### src/rtl/multicycle_control_if.sv
// Memory handshake bundle between the multicycle control FSM and the
// instruction/data memories.
interface multicycle_control_if;
  // A request stays high until the cycle its ready is sampled high.
  // Ready is only meaningful while the matching request is high and is
  // ignored in every other cycle. dmem_we qualifies dmem_req.
  logic imem_req;
  logic imem_ready;
  logic dmem_req;
  logic dmem_we;
  logic dmem_ready;

  modport master (
    output imem_req,
    output dmem_req,
    output dmem_we,
    input  imem_ready,
    input  dmem_ready
  );

  modport slave (
    input  imem_req,
    input  dmem_req,
    input  dmem_we,
    output imem_ready,
    output dmem_ready
  );
endinterface

### src/rtl/multicycle_control.sv
// Main control FSM for the multicycle RV64 subset core (add, sub, and, or,
// addi, ld, sd, beq), with a memory wait timeout and perf counters.
module multicycle_control #(
  parameter int CNT_W       = 32,
  parameter int MEM_TIMEOUT = 16
) (
  input  logic                 clk,
  input  logic                 reset,
  input  logic [6:0]           opcode,
  input  logic [2:0]           funct3,
  input  logic                 funct7_5,
  input  logic                 instr_zero,
  input  logic                 alu_zero,
  multicycle_control_if.master mem,
  output logic                 ir_write,
  output logic                 pc_write,
  output logic                 pc_src,
  output logic                 alu_src,
  output logic [3:0]           alu_ctrl,
  output logic                 reg_write,
  output logic                 mem_to_reg,
  output logic                 halted,
  output logic                 illegal_instr,
  output logic                 bus_error,
  output logic [CNT_W-1:0]     instret,
  output logic [CNT_W-1:0]     cycles,
  output logic [2:0]           dbg_state
);

  localparam logic [6:0] OP_R  = 7'b0110011;
  localparam logic [6:0] OP_I  = 7'b0010011;
  localparam logic [6:0] OP_LD = 7'b0000011;
  localparam logic [6:0] OP_SD = 7'b0100011;
  localparam logic [6:0] OP_BR = 7'b1100011;

  localparam logic [3:0] ALU_AND = 4'b0000;
  localparam logic [3:0] ALU_OR  = 4'b0001;
  localparam logic [3:0] ALU_ADD = 4'b0010;
  localparam logic [3:0] ALU_SUB = 4'b0110;

  localparam int WAIT_W = $clog2(MEM_TIMEOUT + 1);
  localparam logic [WAIT_W-1:0] WAIT_LAST = WAIT_W'(MEM_TIMEOUT - 1);

  typedef enum logic [2:0] {
    S_FETCH, S_DECODE, S_EXEC, S_MEM, S_WB_ALU, S_WB_MEM, S_BRANCH, S_HALT
  } state_t;

  state_t            state_q, state_d;
  logic [WAIT_W-1:0] wait_q, wait_d;
  logic              set_ill, set_berr, retire;

  logic       is_rtype, is_addi, is_ld, is_sd, is_beq;
  logic [3:0] dec_alu_ctrl;
  logic       dec_alu_src;

  // Instruction class and ALU setup, decoded straight from the held IR fields.
  always_comb begin
    is_rtype     = 1'b0;
    is_addi      = 1'b0;
    is_ld        = 1'b0;
    is_sd        = 1'b0;
    is_beq       = 1'b0;
    dec_alu_ctrl = ALU_ADD;
    dec_alu_src  = 1'b0;
    case (opcode)
      OP_R: begin
        case (funct3)
          3'b000: begin
            is_rtype     = 1'b1;
            dec_alu_ctrl = funct7_5 ? ALU_SUB : ALU_ADD;
          end
          3'b111: begin
            is_rtype     = 1'b1;
            dec_alu_ctrl = ALU_AND;
          end
          3'b110: begin
            is_rtype     = 1'b1;
            dec_alu_ctrl = ALU_OR;
          end
          default: ;
        endcase
      end
      OP_I: begin
        if (funct3 == 3'b000) begin
          is_addi     = 1'b1;
          dec_alu_src = 1'b1;
        end
      end
      OP_LD: begin
        if (funct3 == 3'b011) begin
          is_ld       = 1'b1;
          dec_alu_src = 1'b1;
        end
      end
      OP_SD: begin
        if (funct3 == 3'b011) begin
          is_sd       = 1'b1;
          dec_alu_src = 1'b1;
        end
      end
      OP_BR: begin
        if (funct3 == 3'b000) begin
          is_beq       = 1'b1;
          dec_alu_ctrl = ALU_SUB;
        end
      end
      default: ;
    endcase
  end

  always_comb begin
    state_d      = state_q;
    wait_d       = wait_q;
    set_ill      = 1'b0;
    set_berr     = 1'b0;
    retire       = 1'b0;
    mem.imem_req = 1'b0;
    mem.dmem_req = 1'b0;
    mem.dmem_we  = 1'b0;
    ir_write     = 1'b0;
    pc_write     = 1'b0;
    pc_src       = 1'b0;
    alu_src      = 1'b0;
    alu_ctrl     = ALU_ADD;
    reg_write    = 1'b0;
    mem_to_reg   = 1'b0;
    case (state_q)
      S_FETCH: begin
        mem.imem_req = 1'b1;
        if (mem.imem_ready) begin
          ir_write = 1'b1;
          pc_write = 1'b1;
          wait_d   = '0;
          state_d  = S_DECODE;
        end else if (wait_q == WAIT_LAST) begin
          set_berr = 1'b1;
          wait_d   = '0;
          state_d  = S_HALT;
        end else begin
          wait_d = wait_q + WAIT_W'(1);
        end
      end
      S_DECODE: begin
        if (instr_zero) begin
          state_d = S_HALT;
        end else if (is_rtype || is_addi || is_ld || is_sd) begin
          state_d = S_EXEC;
        end else if (is_beq) begin
          state_d = S_BRANCH;
        end else begin
          set_ill = 1'b1;
          state_d = S_HALT;
        end
      end
      S_EXEC: begin
        alu_src  = dec_alu_src;
        alu_ctrl = dec_alu_ctrl;
        state_d  = (is_ld || is_sd) ? S_MEM : S_WB_ALU;
      end
      S_MEM: begin
        mem.dmem_req = 1'b1;
        mem.dmem_we  = is_sd;
        alu_src      = dec_alu_src;
        alu_ctrl     = dec_alu_ctrl;
        if (mem.dmem_ready) begin
          wait_d  = '0;
          retire  = is_sd;
          state_d = is_sd ? S_FETCH : S_WB_MEM;
        end else if (wait_q == WAIT_LAST) begin
          set_berr = 1'b1;
          wait_d   = '0;
          state_d  = S_HALT;
        end else begin
          wait_d = wait_q + WAIT_W'(1);
        end
      end
      S_WB_ALU: begin
        alu_src   = dec_alu_src;
        alu_ctrl  = dec_alu_ctrl;
        reg_write = 1'b1;
        retire    = 1'b1;
        state_d   = S_FETCH;
      end
      S_WB_MEM: begin
        alu_src    = dec_alu_src;
        alu_ctrl   = dec_alu_ctrl;
        reg_write  = 1'b1;
        mem_to_reg = 1'b1;
        retire     = 1'b1;
        state_d    = S_FETCH;
      end
      S_BRANCH: begin
        alu_src  = dec_alu_src;
        alu_ctrl = dec_alu_ctrl;
        pc_write = alu_zero;
        pc_src   = alu_zero;
        retire   = 1'b1;
        state_d  = S_FETCH;
      end
      default: ;
    endcase
    // Reset state is FETCH, so strobes are masked to drop any request at once.
    if (!reset) begin
      mem.imem_req = 1'b0;
      ir_write     = 1'b0;
      pc_write     = 1'b0;
    end
  end

  always_ff @(posedge clk or negedge reset) begin
    if (!reset) begin
      state_q       <= S_FETCH;
      wait_q        <= '0;
      illegal_instr <= 1'b0;
      bus_error     <= 1'b0;
      instret       <= '0;
      cycles        <= '0;
    end else begin
      state_q <= state_d;
      wait_q  <= wait_d;
      if (set_ill)  illegal_instr <= 1'b1;
      if (set_berr) bus_error     <= 1'b1;
      if (retire)   instret <= instret + CNT_W'(1);
      if (state_q != S_HALT) cycles <= cycles + CNT_W'(1);
    end
  end

  assign halted    = (state_q == S_HALT);
  assign dbg_state = state_q;

endmodule
### src/flat_wrapper.sv
// flat-port wrapper written by rule: the top's interface ports become plain ports
module multicycle_control_flat 
#(
  parameter int CNT_W       = 32,
  parameter int MEM_TIMEOUT = 16
)
  (clk, reset, opcode, funct3, funct7_5, instr_zero, alu_zero, ir_write, pc_write, pc_src, alu_src, alu_ctrl, reg_write, mem_to_reg, halted, illegal_instr, bus_error, instret, cycles, dbg_state, mem_imem_req, mem_dmem_req, mem_dmem_we, mem_imem_ready, mem_dmem_ready);
  multicycle_control_if mem_i ();
  input  logic clk;
  input  logic reset;
  input  logic [6:0] opcode;
  input  logic [2:0] funct3;
  input  logic funct7_5;
  input  logic instr_zero;
  input  logic alu_zero;
  output logic ir_write;
  output logic pc_write;
  output logic pc_src;
  output logic alu_src;
  output logic [3:0] alu_ctrl;
  output logic reg_write;
  output logic mem_to_reg;
  output logic halted;
  output logic illegal_instr;
  output logic bus_error;
  output logic [CNT_W-1:0] instret;
  output logic [CNT_W-1:0] cycles;
  output logic [2:0] dbg_state;
  output wire logic [$bits(mem_i.imem_req)-1:0] mem_imem_req;
  output wire logic [$bits(mem_i.dmem_req)-1:0] mem_dmem_req;
  output wire logic [$bits(mem_i.dmem_we)-1:0] mem_dmem_we;
  input wire logic [$bits(mem_i.imem_ready)-1:0] mem_imem_ready;
  input wire logic [$bits(mem_i.dmem_ready)-1:0] mem_dmem_ready;
  assign mem_imem_req = mem_i.imem_req;
  assign mem_dmem_req = mem_i.dmem_req;
  assign mem_dmem_we = mem_i.dmem_we;
  assign mem_i.imem_ready = mem_imem_ready;
  assign mem_i.dmem_ready = mem_dmem_ready;
  multicycle_control #(.CNT_W(CNT_W), .MEM_TIMEOUT(MEM_TIMEOUT)) u_core (.clk(clk), .reset(reset), .opcode(opcode), .funct3(funct3), .funct7_5(funct7_5), .instr_zero(instr_zero), .alu_zero(alu_zero), .mem(mem_i), .ir_write(ir_write), .pc_write(pc_write), .pc_src(pc_src), .alu_src(alu_src), .alu_ctrl(alu_ctrl), .reg_write(reg_write), .mem_to_reg(mem_to_reg), .halted(halted), .illegal_instr(illegal_instr), .bus_error(bus_error), .instret(instret), .cycles(cycles), .dbg_state(dbg_state));
endmodule
### config.mk
export PLATFORM = asap7
export DESIGN_NAME = multicycle_control_flat
export DESIGN_NICKNAME = d
export VERILOG_FILES = /design/src/rtl/multicycle_control_if.sv /design/src/rtl/multicycle_control.sv /design/src/flat_wrapper.sv
export SDC_FILE = /design/constraint.sdc
export NUM_CORES = 1
export LEC_CHECK = 0
export ABC_AREA = 1
export BUFFER_PORTS_ARGS = -buffer_cell BUFx4_ASAP7_75t_R
export CORE_MARGIN = 3
export CORE_UTILIZATION = 52
export CORNER = TC
export CTS_CLUSTER_SIZE = 28
export DETAILED_ROUTE_END_ITERATION = 8
export PLACE_DENSITY = 0.76
export SLEW_MARGIN = 20
export SYNTH_ARGS = -nofsm -noshare
export SYNTH_HDL_FRONTEND = slang
export SYNTH_SLANG_ARGS = --single-unit
### constraint.sdc
# times in ps, capacitances in fF
create_clock -name clk -period 546 [get_ports clk]
set_input_delay 54.6 -clock clk [delete_from_list [all_inputs] [get_ports clk]]
set_output_delay 54.6 -clock clk [all_outputs]
set_load 0.5 [all_outputs]
==> flow_metrics.env, run 1 <==
export IMPL_critPathRequiredTime_ps=491
export IMPL_n_fill_cell=750
export IMPL_period_share_pct=69.24
export IMPL_root_buffer="BUFx4"
export IMPL_grt_ovfl_total=0
export IMPL_yosysSeqAreaShare_pct=38.91
export IMPL_ys_ff_latch=74
export IMPL_dieArea_sq_um=315.9
export IMPL_synth_common_cells="98 x INVx1, 74 x DFFASRHQNx1, 71 x NOR2x1, 65 x NAND2x1, 36 x XOR2x2"
export IMPL_worstPathMaxFanout=8
export IMPL_routed_wl_mm=1.514
export IMPL_cellPowerDensity_nw_per_um2=7168
export IMPL_layout_drive_gt1_share_pct=28.69
export IMPL_grt_util_all_layers_pct=5.789
export IMPL_cp_slowest_stage_delay_ps=97
export IMPL_finalMaxSlewViolations=0
export IMPL_routed_via_density=6.079
export IMPL_synth_area_leaders="DFFASRHQNx1 39%, NOR2x1 8.6%, XOR2x2 8.0%"
export IMPL_worst_r2r_path_depth=7
export IMPL_crit_top_cell="AO21x1"
export IMPL_setup_viol=0
export IMPL_crit_path_cell_trace="INVx6, AO21x1, INVx1, AO21x1, NAND2x1, NOR2x1, BUFx4"
export IMPL_cts_buffers_inserted=9
export IMPL_synthDominantCellAreaShare_pct=38.91
export IMPL_netlist_area_sq_um=72.10
export IMPL_peakVddDrop_mv=2.552
export IMPL_start_util_pct=54.26
export IMPL_dr_pass1_iters=4
export IMPL_hold_class="input port to async pin"
export IMPL_fin_skew_ps=4.146
export IMPL_flow_area_growth_from_synthesis_pct=22.73
export IMPL_nNetsFinal=723
export IMPL_clockBufferDepth=2
export IMPL_synth_flop_cell="DFFASRHQNx1"
export IMPL_relSlewSlack_pct=43.88
export IMPL_htree_levels=3
export IMPL_min_period_ps=378.0
export IMPL_status="finished clean"
export IMPL_start_kind="register"
export IMPL_diodes=0
export IMPL_pin_count=100
export IMPL_drc=0
export IMPL_ys_warn_count=1
export IMPL_dr_first_iter_drc_count=98
export IMPL_report_final_hold_viol_count=0
export IMPL_place_gp_congestion=0.5317
export IMPL_cts_clk_slew_worst_paths_ps=23
export IMPL_cts_sinks=74
export IMPL_clkLatencyLatePin_ps=63
export IMPL_max_freq_mhz=2645
export IMPL_crit_arrival_ps=323
export IMPL_rows=42
export IMPL_num_vias=4833
export IMPL_postSynth_asyncResetShare_pct=100.0
export IMPL_final_util_pct=66.59
export IMPL_tritoncts="done"
export IMPL_rsz0062_at_grt="false"
export IMPL_grt_max_degree=62
export IMPL_grt_first_pass_wirelength_mm=2.368
export IMPL_core_area_sq_um=132.9
export IMPL_p_leak_uw=0.06923
export IMPL_die_h_microns=17.77
export IMPL_crit_type="register to output pin"
export IMPL_port_buffers=98
export IMPL_yosysUniqueCellTypes=32
export IMPL_synth_top_area_cell="DFFASRHQNx1"
export IMPL_wl_per_cell_microns=1.904
export IMPL_die_x_microns=17.77
export IMPL_place_hpwl_mm=1.258
export IMPL_syn_inst=531
export IMPL_drv_cap=0
export IMPL_finalSetupTns_ps=0
export IMPL_ant_nets=0
export IMPL_end_kind="output pin"
export IMPL_fin_hold_ws_ps=5.927
export IMPL_synth_most_common_cell="INVx1"
export IMPL_worst_path_max_delay_cell="DFFASRHQNx1"
export IMPL_syn_avg_cell_area_sq_um=0.1358
export IMPL_tightestPinTransition_ps=179.6
export IMPL_first_global_vias=4506
==> per-layer routing <==
layer  vias up  global-route usage (%)  wire, microns
M7           -                       0              0
M6           0                       0              0
M5           0                   1.505             45
M4          59                   4.038            208
M3         244                   10.96            702
M2        2629                   11.92            558
M1        1901                       -              -
==> power by group <==
part	total (uW)	internal (uW)	switching [uW]
logic	307	138	169
registers	222	176	45.4
clock network	105	51.3	54.0
==> final cells by class <==
| cell class | instances | area, sq um | share of cell area, % |
|---|---|---|---|
| Sequential cell | 74 | 28.05 | 31.70 |
| Clock inverter | 1 | 0.08748 | 0.09886 |
| Clock buffer | 15 | 1.589 | 1.796 |
| Tie cell | 75 | 3.281 | 3.707 |
| Inverter | 103 | 4.695 | 5.306 |
| Multi-Input combinational cell | 342 | 38.08 | 43.04 |
| Timing Repair Buffer | 101 | 10.25 | 11.58 |
| Tap cell | 84 | 2.449 | 2.768 |
==> critical path: cells and delay by family (launching register included) <==
family	cells	cell delay (ps)
DFF	1	97
buffers and inverters	3	67
AOI/OAI and AO/OA	2	61
and+or+nand+nor	2	33
==> cells by family after synthesis <==
| group | Yosys count | synth area share (%) |
|---|---|---|
| buffers and inverters | 113 | 8.150 |
| and+or+nand+nor | 253 | 36.28 |
| AOI/OAI and AO/OA | 51 | 8.049 |
| xor gates and xnor gates | 38 | 8.493 |
| other | 2 | 0.1213 |
| DFF | 74 | 38.91 |
==> state kept, by name, summed over array words and instances (netlist names) <==
signal,cells
u_core.cycles,32
u_core.instret,32
u_core.wait_q,5
u_core.dbg_state,3
u_core.bus_error,1
u_core.illegal_instr,1
==> metrics by stage <==
step           area [sq um]  setup WS (ps)  total power (uW)  instances
6_report              88.49          168.0             634.3        795
3_3_place_gp          86.74          207.0             532.7        778
4_1_cts               88.49          166.4             640.3        795
3_5_place_dp          86.74          202.2             536.3        778
5_1_grt               88.49          152.8             662.3        795
2_1_floorplan         75.29          247.7             453.9        604
==> repair_timing <==
action / 4_1_cts / 5_1_grt
hold buffers: 1 / 0
gates resized for setup: 0 / 0
hold endpoints to repair: 13 / 0
setup buffers: 0 / 0
==> cells in the final DEF, fill, tap and decap left out, types with 3 or more instances in the layout <==
cell type,Yosys,layout
OR4x1,3,3
OA21x2,10,10
TIEHIx1,1,74
NOR3x1,14,14
OAI21x1,13,13
AND3x1,26,26
AOI21x1,12,12
NOR2x2,6,6
BUFx2,1,5
BUFx4,0,107
AND2x2,23,23
NAND2x1,65,65
NAND3x2,3,3
INVx1,98,98
INVx2,3,3
NAND2x2,3,3
NOR2x1,71,71
XOR2x2,36,36
OR3x1,11,11
AND4x1,6,6
AOI22x1,5,5
DFFASRHQNx1,74,74
NAND3x1,21,21
AO21x1,8,8
==> path summary, 6_finish.rpt <==
kind | from | to | slack (ps)
max | u_core.dbg_state[0] | alu_ctrl[0] | 168
max reg2reg | u_core.dbg_state[0] | u_core.instret[6] | 194
min | reset | u_core.cycles[14] | 6
max in group asynchronous | reset | u_core.cycles[2] | 419
min reg2reg | u_core.illegal_instr | u_core.illegal_instr | 56
min in group clk | mem_imem_ready | u_core.bus_error | 37
Note: power is estimated with default switching activity, not from simulation.
==> inputs of run 2 (changes only) <==
- clock period: 546 -> 395 ps (I/O delays scaled with it)
==> flow_metrics.env, run 2 (synthesis results as in run 1) <==
export IMPL_status="finished clean"
export IMPL_max_freq_mhz=2781
export IMPL_cp_slowest_stage_delay_ps=90
export IMPL_grt_busiest_layer="M2"
export IMPL_routed_via_density=6.146
export IMPL_grt_use_m2_pct=12.32
export IMPL_finalMaxSlewViolations=0
export IMPL_start_util_pct=54.26
export IMPL_wl_per_cell_microns=1.950
export IMPL_tightestPinTransition_ps=177.6
export IMPL_routed_wl_mm=1.558
export IMPL_rows=42
export IMPL_final_common_cell="BUFx4"
export IMPL_cts_buffers_inserted=9
export IMPL_worst_path_max_delay_cell="DFFASRHQNx1"
export IMPL_crit_type="register to output pin"
export IMPL_htree_levels=3
export IMPL_cellPowerDensity_nw_per_um2=10120
export IMPL_drv_cap=0
export IMPL_dr_pass1_iters=4
export IMPL_critPathBufInv=3
export IMPL_place_gp_congestion=0.5236
export IMPL_crit_path_cell_trace="INVx6, AO21x1, INVx1, AO21x1, NAND2x1, NOR2x1, BUFx4"
export IMPL_grt_ovfl_total=0
export IMPL_flow_area_growth_from_synthesis_pct=23.58
export IMPL_crit_arrival_ps=320
export IMPL_worst_r2r_path_depth=6
export IMPL_start_kind="register"
export IMPL_hold_class="input port to register"
export IMPL_root_buffer="BUFx4"
export IMPL_rsz0062_at_grt="false"
export IMPL_finalNonFillerCells=799
export IMPL_period_share_pct=91.03
export IMPL_critPathRequiredTime_ps=356
export IMPL_r2r_end="u_core.cycles[17]"
export IMPL_report_final_hold_viol_count=0
export IMPL_die_x_microns=17.77
export IMPL_dieArea_sq_um=315.9
export IMPL_finalSetupTns_ps=0
export IMPL_grtUsagem3_pct=11.40
export IMPL_p_leak_uw=0.07014
export IMPL_worstReg2RegStart="u_core.dbg_state[0]"
export IMPL_tritoncts="done"
export IMPL_layout_drive_gt1_share_pct=29.09
export IMPL_relSlewSlack_pct=44.49
export IMPL_first_global_vias=4711
export IMPL_end_kind="output pin"
export IMPL_core_area_sq_um=132.9
export IMPL_cts_setup_buffers=0
export IMPL_pin_count=100
export IMPL_worst_path_stages=7
export IMPL_top_regs="u_core.cycles (32), u_core.instret (32), u_core.wait_q (5)"
export IMPL_worstPathMaxFanout=8
export IMPL_cts_clk_slew_worst_paths_ps=25
export IMPL_grt_util_all_layers_pct=5.970
export IMPL_setup_viol=0
export IMPL_crit_family="flip-flops"
export IMPL_nNetsFinal=727
export IMPL_port_buffers=98
export IMPL_clkLatencyLatePin_ps=64
export IMPL_peakVddDrop_mv=4.005
export IMPL_diodes=0
export IMPL_crit_end="alu_ctrl[0]"
export IMPL_die_h_microns=17.77
export IMPL_grt_first_pass_wirelength_mm=2.466
export IMPL_cts_sinks=74
export IMPL_reg2reg_setup_slack_ps=62
export IMPL_place_inst=781
export IMPL_min_period_ps=359.5
export IMPL_startpoint="u_core.dbg_state[1]"
export IMPL_ant_nets=0
export IMPL_dr_first_iter_drc_count=82
export IMPL_crit_top_cell="AO21x1"
export IMPL_fin_skew_ps=4.795
export IMPL_final_cell_mix="107 x BUFx4, 98 x INVx1, 74 x DFFASRHQNx1, 74 x TIEHIx1, 71 x NOR2x1"
export IMPL_num_vias=4911
export IMPL_drc=0
export IMPL_use_m4_pct=4.136
export IMPL_clockBufferDepth=2
export IMPL_place_hpwl_mm=1.266
export IMPL_fin_hold_ws_ps=19.99
export IMPL_grt_max_degree=55
-- run 2: cell count changes in the layout (fill, tap and decap cells not counted), sizes merged --
cell,previous run,this run
BUF,116,118
INV,104,106
-- run 2: worst min-delay path by stage --
stage	startpoint	end	slack (ps)	cells past startpoint
after global routing	mem_imem_ready	u_core.wait_q[0]	16	3
final	instr_zero	u_core.dbg_state[2]	20	4
after CTS	mem_imem_ready	u_core.wait_q[0]	18	3
after detailed placement	reset	u_core.cycles[18]	52	1
after global placement	reset	u_core.cycles[18]	51	1
after floorplan	reset	u_core.bus_error	18	0
-- run 2: final cells by class --
| cell class | count | area [sq um] |
|---|---|---|
| clock buffers | 13 | 1.677 |
| clock inverters | 3 | 0.2187 |
| fillers | 728 | 43.78 |
| inverters | 103 | 4.695 |
| multi-input cells | 342 | 38.08 |
| flip-flops and latches | 74 | 28.05 |
| well taps | 84 | 2.449 |
| tie cells | 75 | 3.281 |
| repair buffers | 105 | 10.64 |
-- run 2: per-stage QoR --
step                setup WS, ps  area, sq um  utilization (%)  total power [uW]
floorplan                  96.67        75.29                -             627.4
finish                     35.45        89.10            67.05             901.3
CTS                        32.81        89.10            67.05             911.4
global placement           76.55        87.06            65.51             746.3
global route               16.61        89.10            67.05             943.1
detailed placement         66.66        87.06            65.51             751.6
-- run 2: tightest hold or removal path: cells and delay by family --
kind            cells  cell delay (ps)
compound gates      2               22
simple gates        1               18
buf+inv             1               20
-- run 2: metal layers --
| metal | wire, microns | vias up | share of wire [%] |
|---|---|---|---|
| M2 | 557 | 2668 | 36 |
| M5 | 48 | 0 | 3.1 |
| M1 | - | 1910 | - |
| M3 | 733 | 273 | 47 |
| M4 | 220 | 60 | 14 |
| M6 | 0 | 0 | 0 |
| M7 | 0 | - | 0 |
-- run 2: report_power, final --
group | switching (uW) | internal (uW) | total (uW)
logic | 242 | 199 | 440
clock network | 78.5 | 81.8 | 160
registers | 57.4 | 243 | 301
-- run 2: repair_timing --
| item | CTS | global route |
|---|---|---|
| hold buffers | 2 | 0 |
| endpoints found under the hold margin | 20 | 0 |
| gates resized for setup | 0 | 0 |
==> inputs of run 3 (changes only) <==
- CORE_UTILIZATION: 52 -> 25
- MAX_ROUTING_LAYER: default -> M5
- PLACE_DENSITY: 0.76 -> default
==> flow_metrics.env, run 3 (synthesis results as in run 1) <==
export IMPL_tightestPinTransition_ps=152.8
export IMPL_root_buffer="BUFx4"
export IMPL_place_hpwl_mm=1.345
export IMPL_cts_clk_slew_worst_paths_ps=25
export IMPL_min_period_ps=366.9
export IMPL_start_kind="register"
export IMPL_grt_max_degree=41
export IMPL_start_util_pct=25.40
export IMPL_wl_per_cell_microns=1.969
export IMPL_switching_share_pct=43.46
export IMPL_setup_viol=0
export IMPL_cellPowerDensity_nw_per_um2=9798
export IMPL_grt_ovfl_total=0
export IMPL_die_h_microns=22.98
export IMPL_end_kind="output pin"
export IMPL_pin_count=100
export IMPL_drv_cap=0
export IMPL_nNetsFinal=725
export IMPL_routed_via_density=5.805
export IMPL_cts_resized=0
export IMPL_period_share_pct=92.88
export IMPL_relSlewSlack_pct=52.25
export IMPL_max_freq_mhz=2726
export IMPL_first_global_vias=4621
export IMPL_crit_family="flip-flops"
export IMPL_rsz0062_at_grt="false"
export IMPL_peakVddDrop_mv=1.916
export IMPL_clockBufferDepth=2
export IMPL_drc=0
export IMPL_layout_drive_gt1_share_pct=28.89
export IMPL_total_power_uw=879.4
export IMPL_fin_skew_ps=3.708
export IMPL_top_regs="u_core.cycles (32), u_core.instret (32), u_core.wait_q (5)"
export IMPL_p_leak_uw=0.06933
export IMPL_cts_setup_buffers=0
export IMPL_die_x_microns=22.98
export IMPL_finalSetupTns_ps=0
export IMPL_hold_buffers=1
export IMPL_diodes=0
export IMPL_hold_class="input port to async pin"
export IMPL_flow_area_growth_from_synthesis_pct=24.49
export IMPL_worst_path_max_delay_cell="DFFASRHQNx1"
export IMPL_dr_pass1_iters=4
export IMPL_htree_levels=3
export IMPL_core_area_sq_um=283.8
export IMPL_final_cell_mix="107 x BUFx4, 98 x INVx1, 74 x DFFASRHQNx1, 74 x TIEHIx1, 71 x NOR2x1"
export IMPL_cts_buffers_inserted=9
export IMPL_dr_first_iter_drc_count=71
export IMPL_n_fill_cell=1450
export IMPL_rows=62
export IMPL_finalMaxSlewViolations=0
export IMPL_place_gp_congestion=0.5581
export IMPL_pwr_share_comb_pct=49.3
export IMPL_num_vias=4859
export IMPL_seqCellArea_sq_um=28.05
export IMPL_grt_util_all_layers_pct=4.985
export IMPL_critPathRequiredTime_ps=356
export IMPL_port_buffers=98
export IMPL_grt_first_pass_wirelength_mm=2.553
export IMPL_ant_nets=0
export IMPL_seqPwrFrac_pct=34.7
export IMPL_worst_r2r_path_depth=6
export IMPL_cp_slowest_stage_delay_ps=97
export IMPL_report_final_hold_viol_count=0
export IMPL_crit_top_cell="AO21x1"
export IMPL_status="finished clean"
export IMPL_final_common_cell="BUFx4"
export IMPL_multi_input_area_sq_um=38.08
export IMPL_power_net_switching_uw=382.2
export IMPL_clkLatencyLatePin_ps=65
export IMPL_cts_sinks=74
export IMPL_dieArea_sq_um=528.2
export IMPL_worstPathMaxFanout=8
export IMPL_critPathBufInv=3
export IMPL_p_int_uw=497.2
export IMPL_worst_path_stages=7
export IMPL_crit_path_cell_trace="INVx6, AO21x1, INVx1, AO21x1, NAND2x1, NOR2x1, BUFx4"
export IMPL_tritoncts="done"
export IMPL_routed_wl_mm=1.648
export IMPL_crit_arrival_ps=327
export IMPL_pwr_share_clk_pct=16.1
export IMPL_crit_type="register to output pin"
-- run 3: cell count changes in the layout (fill, tap and decap cells not counted), sizes merged --
cell	previous run	this run
BUF	118	115
INV	106	107
-- run 3: path summary, 6_finish.rpt --
kind / start / endpoint / slack [ps]
worst max register to register: u_core.dbg_state[0] / u_core.cycles[17] / 55
worst min register to register: u_core.illegal_instr / u_core.illegal_instr / 55
worst max-delay path: u_core.dbg_state[0] / alu_ctrl[0] / 28
worst min-delay path: reset / u_core.cycles[21] / 15
max in group asynchronous: reset / u_core.instret[11] / 253
min in group clk: mem_imem_ready / u_core.wait_q[0] / 19
-- run 3: layout make-up --
class | instances | share of cell area (%)
multi-input cells | 342 | 42.43
flip-flops and latches | 74 | 31.25
repair buffers | 103 | 11.66
inverters | 103 | 5.231
well taps | 124 | 4.029
tie cells | 75 | 3.655
clock buffers | 12 | 1.381
clock inverters | 4 | 0.3574
-- run 3: metrics by stage --
step / hold slack, ps / cells / setup slack (ps) / area, sq um / util (%)
final: 15.21 / 837 / 28.12 / 89.75 / 31.62
after global routing: 11.96 / 837 / 8.929 / 89.75 / 31.62
after CTS: 1.659 / 836 / 24.48 / 89.68 / 31.60
after detailed placement: 55.69 / 819 / 60.76 / 88.05 / 31.02
after global placement: 56.25 / 819 / 65.76 / 88.05 / 31.02
after floorplan: 18.34 / 604 / 96.67 / 75.29 / -
-- run 3: worst reg2reg max path, delay by kind of cell (launching register included) --
kind / cells / stage delay, ps
XOR/XNOR: 1 / 34
AND/OR/NAND/NOR: 5 / 192
flip-flops: 1 / 97
-- run 3: power groups by stage --
stage	clock [uW]	combinational, uW	sequential (uW)
floorplan	0	330	297
global placement	0	441	311
detailed placement	0	441	312
CTS	146	443	306
global route	153	461	309
finish	141	433	305
-- run 3: metal layers --
metal  routed length [microns]  GRT usage [%]  vias up
M7                           0              -        -
M6                           0              -        0
M5                          61          1.329        0
M4                         169          2.077       75
M3                         765          7.266      202
M2                         652          8.090     2676
M1                           -              -     1906
